### config.mk
export PLATFORM = ihp-sg13g2
export DESIGN_NAME = score_recorder
export DESIGN_NICKNAME = d
export VERILOG_FILES = /design/src/rtl/score_recorder.sv
export SDC_FILE = /design/constraint.sdc
export NUM_CORES = 1
export LEC_CHECK = 0
export ABC_AREA = 1
export ABC_CLOCK_PERIOD_IN_PS = 1800
export BUFFER_PORTS_ARGS = -buffer_cell sg13g2_buf_4
export CAP_MARGIN = 20
export CORE_UTILIZATION = 53
export CTS_CLUSTER_SIZE = 8
export DETAILED_ROUTE_END_ITERATION = 10
export HOLD_SLACK_MARGIN = 0.06
export PLACE_DENSITY = 0.82
export SYNTH_ARGS = -nofsm -noshare
export SYNTH_HDL_FRONTEND = slang
export SYNTH_SLANG_ARGS = --single-unit
### constraint.sdc
create_clock -name clk100mhz -period 1.8 [get_ports clk100mhz]
set_clock_uncertainty 0.15 [all_clocks]
set_input_delay 0.09 -clock clk100mhz [delete_from_list [all_inputs] [get_ports clk100mhz]]
set_output_delay 0.09 -clock clk100mhz [all_outputs]
set_load 0.005 [all_outputs]
### src/rtl/score_recorder.sv
// Live score recorder: samples the note/scale switches once per beat and packs
// them into the nibble-per-position score format used by the playback core.
module score_recorder #(
    parameter int BEAT_CYCLES = 30000000,
    parameter int MAX_NOTES   = 75
) (
    input  logic         clk100mhz,
    input  logic         clr,
    input  logic         rec_en,
    input  logic [3:0]   single_music,
    input  logic [1:0]   single_md,
    output logic [300:0] rhyme,
    output logic [300:0] md,
    output logic [7:0]   how_long,
    output logic         recording,
    output logic         full,
    output logic         beat
);
    localparam int              BC_W    = (BEAT_CYCLES > 1) ? $clog2(BEAT_CYCLES) : 1;
    localparam logic [BC_W-1:0] BC_LAST = BC_W'(BEAT_CYCLES - 1);
    localparam logic [7:0]      CAP     = 8'(MAX_NOTES);

    typedef enum logic [1:0] {IDLE, REC, DONE} state_t;

    state_t          state;
    logic            rec_q;
    logic [BC_W-1:0] bc;
    logic            start;
    logic            sample;
    logic [3:0]      note_nib;
    logic [3:0]      md_nib;
    logic            unused_music_bit3;

    assign unused_music_bit3 = single_music[3];
    assign start             = rec_en & ~rec_q;
    assign sample            = (state == REC) && rec_en && (bc == BC_LAST);

    // An invalid scale code is recorded as a rest.
    always_comb begin
        note_nib = {1'b0, single_music[2:0]};
        md_nib   = {2'b00, single_md};
        if (single_md == 2'd3) begin
            note_nib = 4'd0;
            md_nib   = 4'd0;
        end
    end

    always_ff @(posedge clk100mhz) begin
        // rec_q keeps following rec_en through clr, so a level held across clr
        // is not mistaken for a fresh rising edge.
        rec_q <= rec_en;
        if (clr) begin
            // NOTE: the packed score is a register bank, not a RAM, so it is cleared by clr.
            state     <= IDLE;
            rhyme     <= '0;
            md        <= '0;
            how_long  <= '0;
            recording <= 1'b0;
            full      <= 1'b0;
            beat      <= 1'b0;
            bc        <= '0;
        end else begin
            beat <= 1'b0;
            case (state)
                IDLE, DONE: begin
                    if (start) begin
                        state     <= REC;
                        recording <= 1'b1;
                        rhyme     <= '0;
                        md        <= '0;
                        how_long  <= '0;
                        full      <= 1'b0;
                        bc        <= '0;
                    end
                end
                REC: begin
                    if (!rec_en) begin
                        state     <= DONE;
                        recording <= 1'b0;
                    end else begin
                        bc <= (bc == BC_LAST) ? '0 : bc + BC_W'(1);
                        if (sample) begin
                            // Only positions below MAX_NOTES are ever addressed.
                            for (int p = 0; p < MAX_NOTES; p++) begin
                                if (how_long == 8'(p)) begin
                                    rhyme[4*p +: 4] <= note_nib;
                                    md[4*p +: 4]    <= md_nib;
                                end
                            end
                            how_long <= how_long + 8'd1;
                            beat     <= 1'b1;
                            if (how_long + 8'd1 == CAP) begin
                                full      <= 1'b1;
                                recording <= 1'b0;
                                state     <= DONE;
                            end
                        end
                    end
                end
                default: state <= IDLE;
            endcase
        end
    end
endmodule
# Word level (Yosys, flattened, before mapping)
# Index checks and enable logic that the tools add are counted.
word_totals:
  reg_bits: 639
  out_inout_bits: 613
op_classes:
  add_sub_neg: 2
  eq_ne: 160
  n_mux: 183
  n_bitwise: 4
  reduce_logical: 87
op_table:
  columns: ["cell", "n"]
  rows:
  - ["two-way mux 300 bit", 5]
  - ["one-hot mux 300 bit (2 select lines)", 2]
  - ["two-way mux 4 bit", 150]
  - ["AND reduction 5 bit", 76]
  - ["== test 8 x 6 -> 1 bit (second input constant)", 32]
  - ["inequality test 2 x 1 -> 1 bit (second input constant)", 76]
  - ["== test 8 x 5 -> 1 bit (second input constant)", 16]
  - ["== test 8 x 7 -> 1 bit (second input constant)", 12]
  - ["two-way mux 25 bit", 3]
  - ["== test 8 x 4 -> 1 bit (second input constant)", 8]
  - ["one-hot mux 25 bit (2 select lines)", 1]
  - ["== test 8 x 3 -> 1 bit (second input constant)", 4]
  - ["adder 25 x 1 -> 25 bit (second input constant)", 1]
  - ["== test 25 bit (second input constant)", 1]
  - ["two-way mux 8 bit", 3]
  - ["== test 8 x 2 -> 1 bit (second input constant)", 2]
  - ["one-hot mux 8 bit (2 select lines)", 1]
  - ["two-way mux 2 bit", 5]
  - ["two-way mux 1 bit", 9]
  - ["adder 8 x 1 -> 8 bit (second input constant)", 1]
  - ["== test 8 x 1 -> 1 bit (second input constant)", 1]
  - ["zero test 8 bit", 1]
  - ["AND reduction 4 bit", 2]
  - ["inequality test 2 bit (second input constant)", 3]
  - ["15 further kinds", 21]

# Logic depth before layout (Yosys ltp)
# Gate-level depths: netlist of run 1.
logic_depth:
  ltp_word: 6
  ltp_mapped: 15
  ltp_nobuf: 13

# Least setup slack after synthesis of run 1
# No wires, ideal clock.
synth_timing:
  kind: "register to register"
  start: "register bc[0]"
  end: "register md[261]"
  t_arrival_ps: 1312
  setup_slack_ps: 215
  path_stages_with_launch: 16
  path_cell_list: "dfrbpq_1 nand2_2 nor2_2 nand2_2 nor3_1 nand2_1 nand2_2 nand2_1 inv_2 buf_8 and3_1 buf_4 a21oi_1 buf_4 o21ai_1 a21oi_1"
synth_via:
  elab_chain_cells: 4
synth_lines:
  columns: ["item", "line", "source"]
  rows:
  - ["start: declaration", "27", "logic [BC_W-1:0] bc;"]
  - ["start signal: assignment", "81", "bc <= (bc == BC_LAST) ? '0 : bc + BC_W'(1);"]
  - ["== test 25 bit", "36", "assign sample = (state == REC) && rec_en && (bc == BC_LAST);"]
  - ["logical AND 1 bit", "36", null]
  - ["inequality test 2 bit (no source line)", null, null]
  - ["AND reduction 5 bit (no source line)", null, null]
  - ["end signal: indexed assignment", "87", "md[4*p +: 4] <= md_nib;"]
  - ["end: declaration", "13", "output logic [300:0] md,"]
# Every way passes these cells.
# A chain may end at the register's enable or synchronous reset.

# Final worst setup path of run 1
layout_timing:
  start: "register bc[20]"
  end: "register rhyme[212]"
layout_via:
  elab_chain_cells: 4
layout_lines:
  columns: ["item", "line", "source"]
  rows:
  - ["== test 25 bit", "36", null]
  - ["logical AND 1 bit", "36", null]
  - ["inequality test 2 bit (no source line)", null, null]
  - ["AND reduction 5 bit (no source line)", null, null]
  - ["end signal: indexed assignment", "86", "rhyme[4*p +: 4] <= note_nib;"]
  - ["end: declaration", "12", "output logic [300:0] rhyme,"]
# Every way passes these cells.

==> results.ini, run 1 <==
[outcome]
run_status = complete, but fails checks
violations = negative setup slack

[worst_setup_path]
crit_path_start_kind = flop
endpoint_kind = flop
crit_type = flop to flop
critical_path.max_fanout = 7
required_ns = 1.87
timing.rr.start = bc[20]
critPathLaunch = bc[20]
crit_arrival_ns = 1.95

[routing]
routed_via_density = 5.448
wire_per_inst_um = 28.66
firstDrtPassIters = 5
wl_metal2_um = 50880
final_antenna_net_count = 0
drt_iter0_markers = 1411
drcViolationCount = 0
wl_metal4_um = 5110
totalWireLength_um = 98430
vias = 18710
wl_metal3_um = 42390

[timing]
drv_fanout = 0
rsz0062_at_grt = true
finalSetupViolCount = 8
hold_violations = 0
slew_headroom_pct = 87.16
worstMarginPinSlew_ns = 0.3220
setup_ws_ns = -0.08069
fin_crit_sh_pct = 104.5
drv_slew = 0
fmaxAchievable_mhz = 531.7
fin_crit_ns = 1.881

[grt]
grt_pass1_wl_um = 138400
grt_pass1_vias = 18170
grt_max_degree = 9
grt_busiest_layer = Metal2
use_metal2_pct = 34.03
grt.metal4_usage_pct = 0.5998
grt-ovfl-total = 0
grt_use_total_pct = 13.71
metal3_usage_pct = 21.47
antenna_found_initial = 0

[synthesis]
yosysSeqAreaShare_pct = 56.56
ys_warn_count = 1
ys.flop_type = dfrbpq_1
syn-mean-instance-area_um2 = 15.40
ys_ff_latch = 414
synth_cell_types = 27
synth_area_um2 = 35860
netlist_instances = 2329

[clock_network]
clk_latency_ns = 0.34
cts_sinks = 414
clk_pin_slew_ns = 0.03
ctsHtreeMaxLevel = 3
cts_tree = done
cts_buffers = 61
cts_root_buf = buf_8
clk_path_buf_depth = 3

[placement]
gp_congestion = 0.6145
place_hpwl_um = 76650
preCtsSetupSlack_ns = -0.1226
place_area_um2 = 45910
portBuffers = 393

[die]
num_rows = 68
start_util_pct = 53.72
core-area_um2 = 66750
die_h_um = 295.1
die-area_um2 = 87080
taps = 0
ios = 622
die_x_um = 295.1

[pwr]
p_leak_uw = 1.467
ir_worst_vdd_mv = 10.76
power_density_nw_per_um2 = 459.8

[final_layout]
drive_gt1_share_pct = 22.07
n_antenna_cell = 0
fin_util_pct = 75.26
final_cell_area_um2 = 50240
syn2layout_area_growth_pct = 40.11
layout_common_cells = 442 x buf_4, 418 x inv_1, 414 x tiehi, 409 x o21ai_1, 401 x dfrbpq_1
fin_nets = 3440
final_common_cell = buf_4

[job]
drv_cap = 0

[hold_path]
hp-start = rec_en
hold_path.class = primary input to flop

## logic make-up after synthesis
logic type      synth area share [%]
other cells                  0.04048
buf+inv                        16.39
compound gates                 22.00
simple gates                   5.010
flops                          56.56
## critical path, stage by stage (launching register included)
cell      delay, ns
dfrbpq_1       0.20
inv_1          0.06
nand4_1        0.16
nor3_2         0.12
nand2_2        0.08
nand2_2        0.05
nand2_2        0.09
inv_4          0.06
buf_8          0.08
and3_1         0.14
buf_8          0.11
a21oi_2        0.17
o21ai_1        0.21
a21oi_1        0.08
## cells in the mapped netlist (11+ instances only)
cell type	number	area, um^2
a21oi_2	19	275.8
buf_1	324	2351
o21ai_1	409	3710
nand3_1	11	99.79
nor2_1	39	283.0
nor3_1	20	181.4
and3_1	14	177.8
buf_4	43	624.2
nand2_1	83	602.4
dfrbpq_1	414	20280
a21oi_1	415	3765
buf_2	55	499.0
inv_1	424	2308
## registers in the layout (all words and copies together) (netlist names)
signal and count:
bc 25, beat 1, full 1, how_long 8, md 150, rec_q 1, recording 1, rhyme 225
state 2
## where the power goes
part / internal, uW / total [uW] / switching, uW
clock: 4860 / 7550 / 2690
combinational: 951 / 2140 / 1190
sequential: 13200 / 13400 / 249
total: 19000 / 23100 / 4130
## per-stage QoR
stage               setup TNS (ns)  power [uW]  cells  hold WS, ns
floorplan                        0       14380   2968     -0.02777
global placement           -0.1239       15340   3285      0.04315
detailed placement          -9.997       15430   3285      0.04499
CTS                              0       22900   3371      0.09397
global route                -5.306       23650   3434      0.08564
finish                     -0.2000       23100   3434       0.1089
## what timing repair did
action	CTS	global route
hold endpoints to repair	32	0
pin swaps	7	39
setup buffers	13	65
hold buffers	7	0
setup endpoints to repair	297	341
resized for setup	13	168
## final timing paths
| check | cells after the start | slack, ns | to |
|---|---|---|---|
| min | 2 | 0.11 | rec_q |
| max | 13 | -0.08 | rhyme[212] |
| min reg2reg | 2 | 0.14 | rhyme[136] |
| max reg2reg | 13 | -0.08 | rhyme[212] |
## area by class of cell
cell class              count  area [um^2]
tie cells                 641         4652
clock inverters             1        7.258
flip-flops and latches    414        20310
clock buffers              65         2752
fillers                  2671        16510
inverters                 427         2348
repair buffers            825        10080
multi-input cells        1061        10100
## metal layers
layer   share of wire (%)  up-vias
Metal1                  -     9146
Metal2                 52     8745
Metal3                 43      812
Metal4                5.2        4
Metal5              0.053        -
No activity file was read; power rests on OpenSTA's default activity.
==> run 2, diff against run 1 <==
- ABC_CLOCK_PERIOD_IN_PS: 1800 -> 1700
- CORE_UTILIZATION: 53 -> 48
- CTS_CLUSTER_SIZE: 8 -> not set
- PLACE_DENSITY: 0.82 -> 0.79
- clock period: 1.8 -> 1.7 ns (I/O delays scaled with it)
==> run 2 against run 1 <==
Effect of this change:
- combinational power is 9.3% higher
- the run still ends with negative setup slack unresolved
- sequential power rose by 6%
- count of clock-buffer cells in the layout did not move
- flip-flop and latch count is the same
- highest routed layer unchanged
==> results.ini, run 2 (synthesized netlist as in run 1, its figures left out) <==
[outcome]
run_status = complete, but fails checks
violations = negative setup slack

[final_layout]
fin_nets = 3512  ; +2.1%
top_regs = rhyme: 225 flops, md: 150 flops, bc: 25 flops
top_register = rhyme
syn2layout_area_growth_pct = 43.26
final_common_cell = buf_4
n_antenna_cell = 0  ; unchanged
largest_reg_flops = 225  ; unchanged
fin_util_pct = 70.20  ; -5.1 points
layout_common_cells = 447 x buf_4, 415 x inv_1, 414 x tiehi, 409 x o21ai_1, 407 x dfrbpq_1
drive_gt1_share_pct = 22.70  ; +0.63 points
fin_cells = 3506  ; +2.1%

[routing]
firstDrtPassIters = 5  ; unchanged
wl_metal3_um = 43050  ; +1.6%
drcViolationCount = 0  ; unchanged
routed_via_density = 5.211  ; -4.3%
wl_metal2_um = 50690  ; -0.38%
vias = 18270  ; -2.3%
drt_iter0_markers = 1185  ; -16%
final_antenna_net_count = 0  ; unchanged
totalWireLength_um = 97830  ; -0.61%
wire_per_inst_um = 27.90  ; -2.7%
wl_metal4_um = 4056  ; -21%
routed.top_layer = Metal5

[grt]
grt_max_degree = 9  ; unchanged
antenna_found_initial = 0  ; unchanged
grt-ovfl-total = 0  ; unchanged
grt_pass1_wl_um = 140000  ; +1.1%
grt_pass1_vias = 18140  ; -0.16%
grt_use_total_pct = 12.75  ; -0.97 points

[clock_network]
ctsHtreeMaxLevel = 3  ; unchanged
cts_sinks = 414  ; unchanged
cts_buffers = 61  ; unchanged
clk_pin_slew_ns = 0.03  ; about the same
clk_latency_ns = 0.35  ; about the same
clk_path_buf_depth = 3  ; unchanged
cts_tree = done
cts_root_buf = buf_8

[timing]
fmaxAchievable_mhz = 547.3  ; +2.9%
fin_crit_ns = 1.827  ; -0.05357 ns
tns_ns = -3.801  ; -3.601 ns
setup_ws_ns = -0.1271  ; -0.04643 ns
slew_headroom_pct = 88.07  ; +0.92 points
drv_slew = 0  ; unchanged
finalSetupViolCount = 117  ; +109
rsz0062_at_grt = true
drv_fanout = 0  ; unchanged
worstMarginPinSlew_ns = 0.2990  ; -0.02300 ns
hold_violations = 0  ; unchanged
fin_crit_sh_pct = 107.5  ; +3.0 points

[worst_setup_path]
reg2regPathDepth = 13  ; unchanged
path_cells = buf_2 > nor2b_2 > nand2_2 > nor2_2 > buf_2 > nand4_1 > nor3_2 > nand3_1 > nor3_2 > nand3_1 > nand2_2 > nand2_2 > nor2b_2
critical_path.max_fanout = 4  ; -3
crit_end = bc[23]
crit_type = flop to flop
slowest_stage = dfrbpq_2
timing.rr.start = bc[9]
endpoint_kind = flop
cpMostUsedCell = nand2_2
timing.rr.end = bc[23]
r2r_slack_ns = -0.13  ; -0.05 ns
crit_path_start_kind = flop
crit_arrival_ns = 1.92  ; -0.03 ns
required_ns = 1.79  ; -0.08 ns
critPathLaunch = bc[9]
cpPeakStageDelay_ns = 0.19  ; -0.02 ns

[placement]
gp_congestion = 0.6197  ; +0.85%
place_hpwl_um = 78230  ; +2.1%
portBuffers = 393  ; unchanged
place_inst = 3359  ; +2.3%

[die]
die_h_um = 308.3  ; +4.5%
ios = 622  ; unchanged
core-area_um2 = 73170  ; +9.6%
start_util_pct = 49.00  ; -4.7 points
die_x_um = 308.3  ; +4.5%
die-area_um2 = 95060  ; +9.2%
num_rows = 71  ; +4.4%
taps = 0  ; unchanged

[pwr]
p_leak_uw = 1.798  ; +23%
total_power_uw = 24510  ; +6.1%
power_density_nw_per_um2 = 477.2  ; +3.8%
ir_worst_vdd_mv = 11.20  ; +4.1%

[job]
drv_cap = 0  ; unchanged

[hold_path]
hold_path.class = primary input to flop

==> run 2: stage by stage <==
| step | hold WS (ns) | instance area [um^2] | setup slack (ns) |
|---|---|---|---|
| 4_1_cts | 0.06613 | 50500 | -0.01447 |
| 2_1_floorplan | -0.03277 | 40490 | 0.1152 |
| 3_3_place_gp | 0.03851 | 47020 | -0.1251 |
| 3_5_place_dp | 0.04118 | 47030 | -0.1622 |
| 6_report | 0.08249 | 51370 | -0.1271 |
| 5_1_grt | 0.06884 | 51370 | -0.2261 |
==> run 2: timing repair <==
item | CTS | global route
setup buffers | 60 | 35
hold endpoints to repair | 37 | 0
endpoints found under the setup margin | 356 | 381
pin swaps | 20 | 27
hold buffers | 6 | 0
gates resized for setup | 46 | 134
==> run 2: final cells by class <==
cell class	instances	area, um^2
fill	3237	21800
sequential	414	20290
timing repair buffer	897	11300
multi-input combinational	1061	10020
tie	641	4652
clock buffer	65	2752
inverter	427	2350
clock inverter	1	7.258
==> run 2: worst min path at each step <==
| stage | start | endpoint | slack [ns] | cells past startpoint |
|---|---|---|---|---|
| after floorplan | rec_en | rec_q | -0.03 | 0 |
| after global placement | rec_en | rec_q | 0.04 | 1 |
| after detailed placement | rec_en | rec_q | 0.04 | 1 |
| after CTS | single_music[1] | rhyme[233] | 0.07 | 5 |
| after global routing | single_music[1] | rhyme[225] | 0.07 | 5 |
| final | single_music[1] | rhyme[233] | 0.08 | 5 |
==> run 2: routing by layer <==
| metal | up-vias | track usage, % |
|---|---|---|
| Metal1 | 9303 | - |
| Metal2 | 8354 | 31.35 |
| Metal3 | 606 | 20.22 |
| Metal4 | 8 | 0.4598 |
| Metal5 | - | 0 |
==> run 2: power by group <==
group | switching [uW] | total, uW | internal, uW
combinational | 1250 | 2340 | 1090
clock | 2830 | 7970 | 5140
sequential | 266 | 14200 | 13900
total | 4350 | 24500 | 20200
==> run 2: critical path: cells and delay by family (launching register included) <==
kind | cells | cell delay [ns]
simple gates | 11 | 1.22
buf+inv | 2 | 0.16
flops | 1 | 0.19
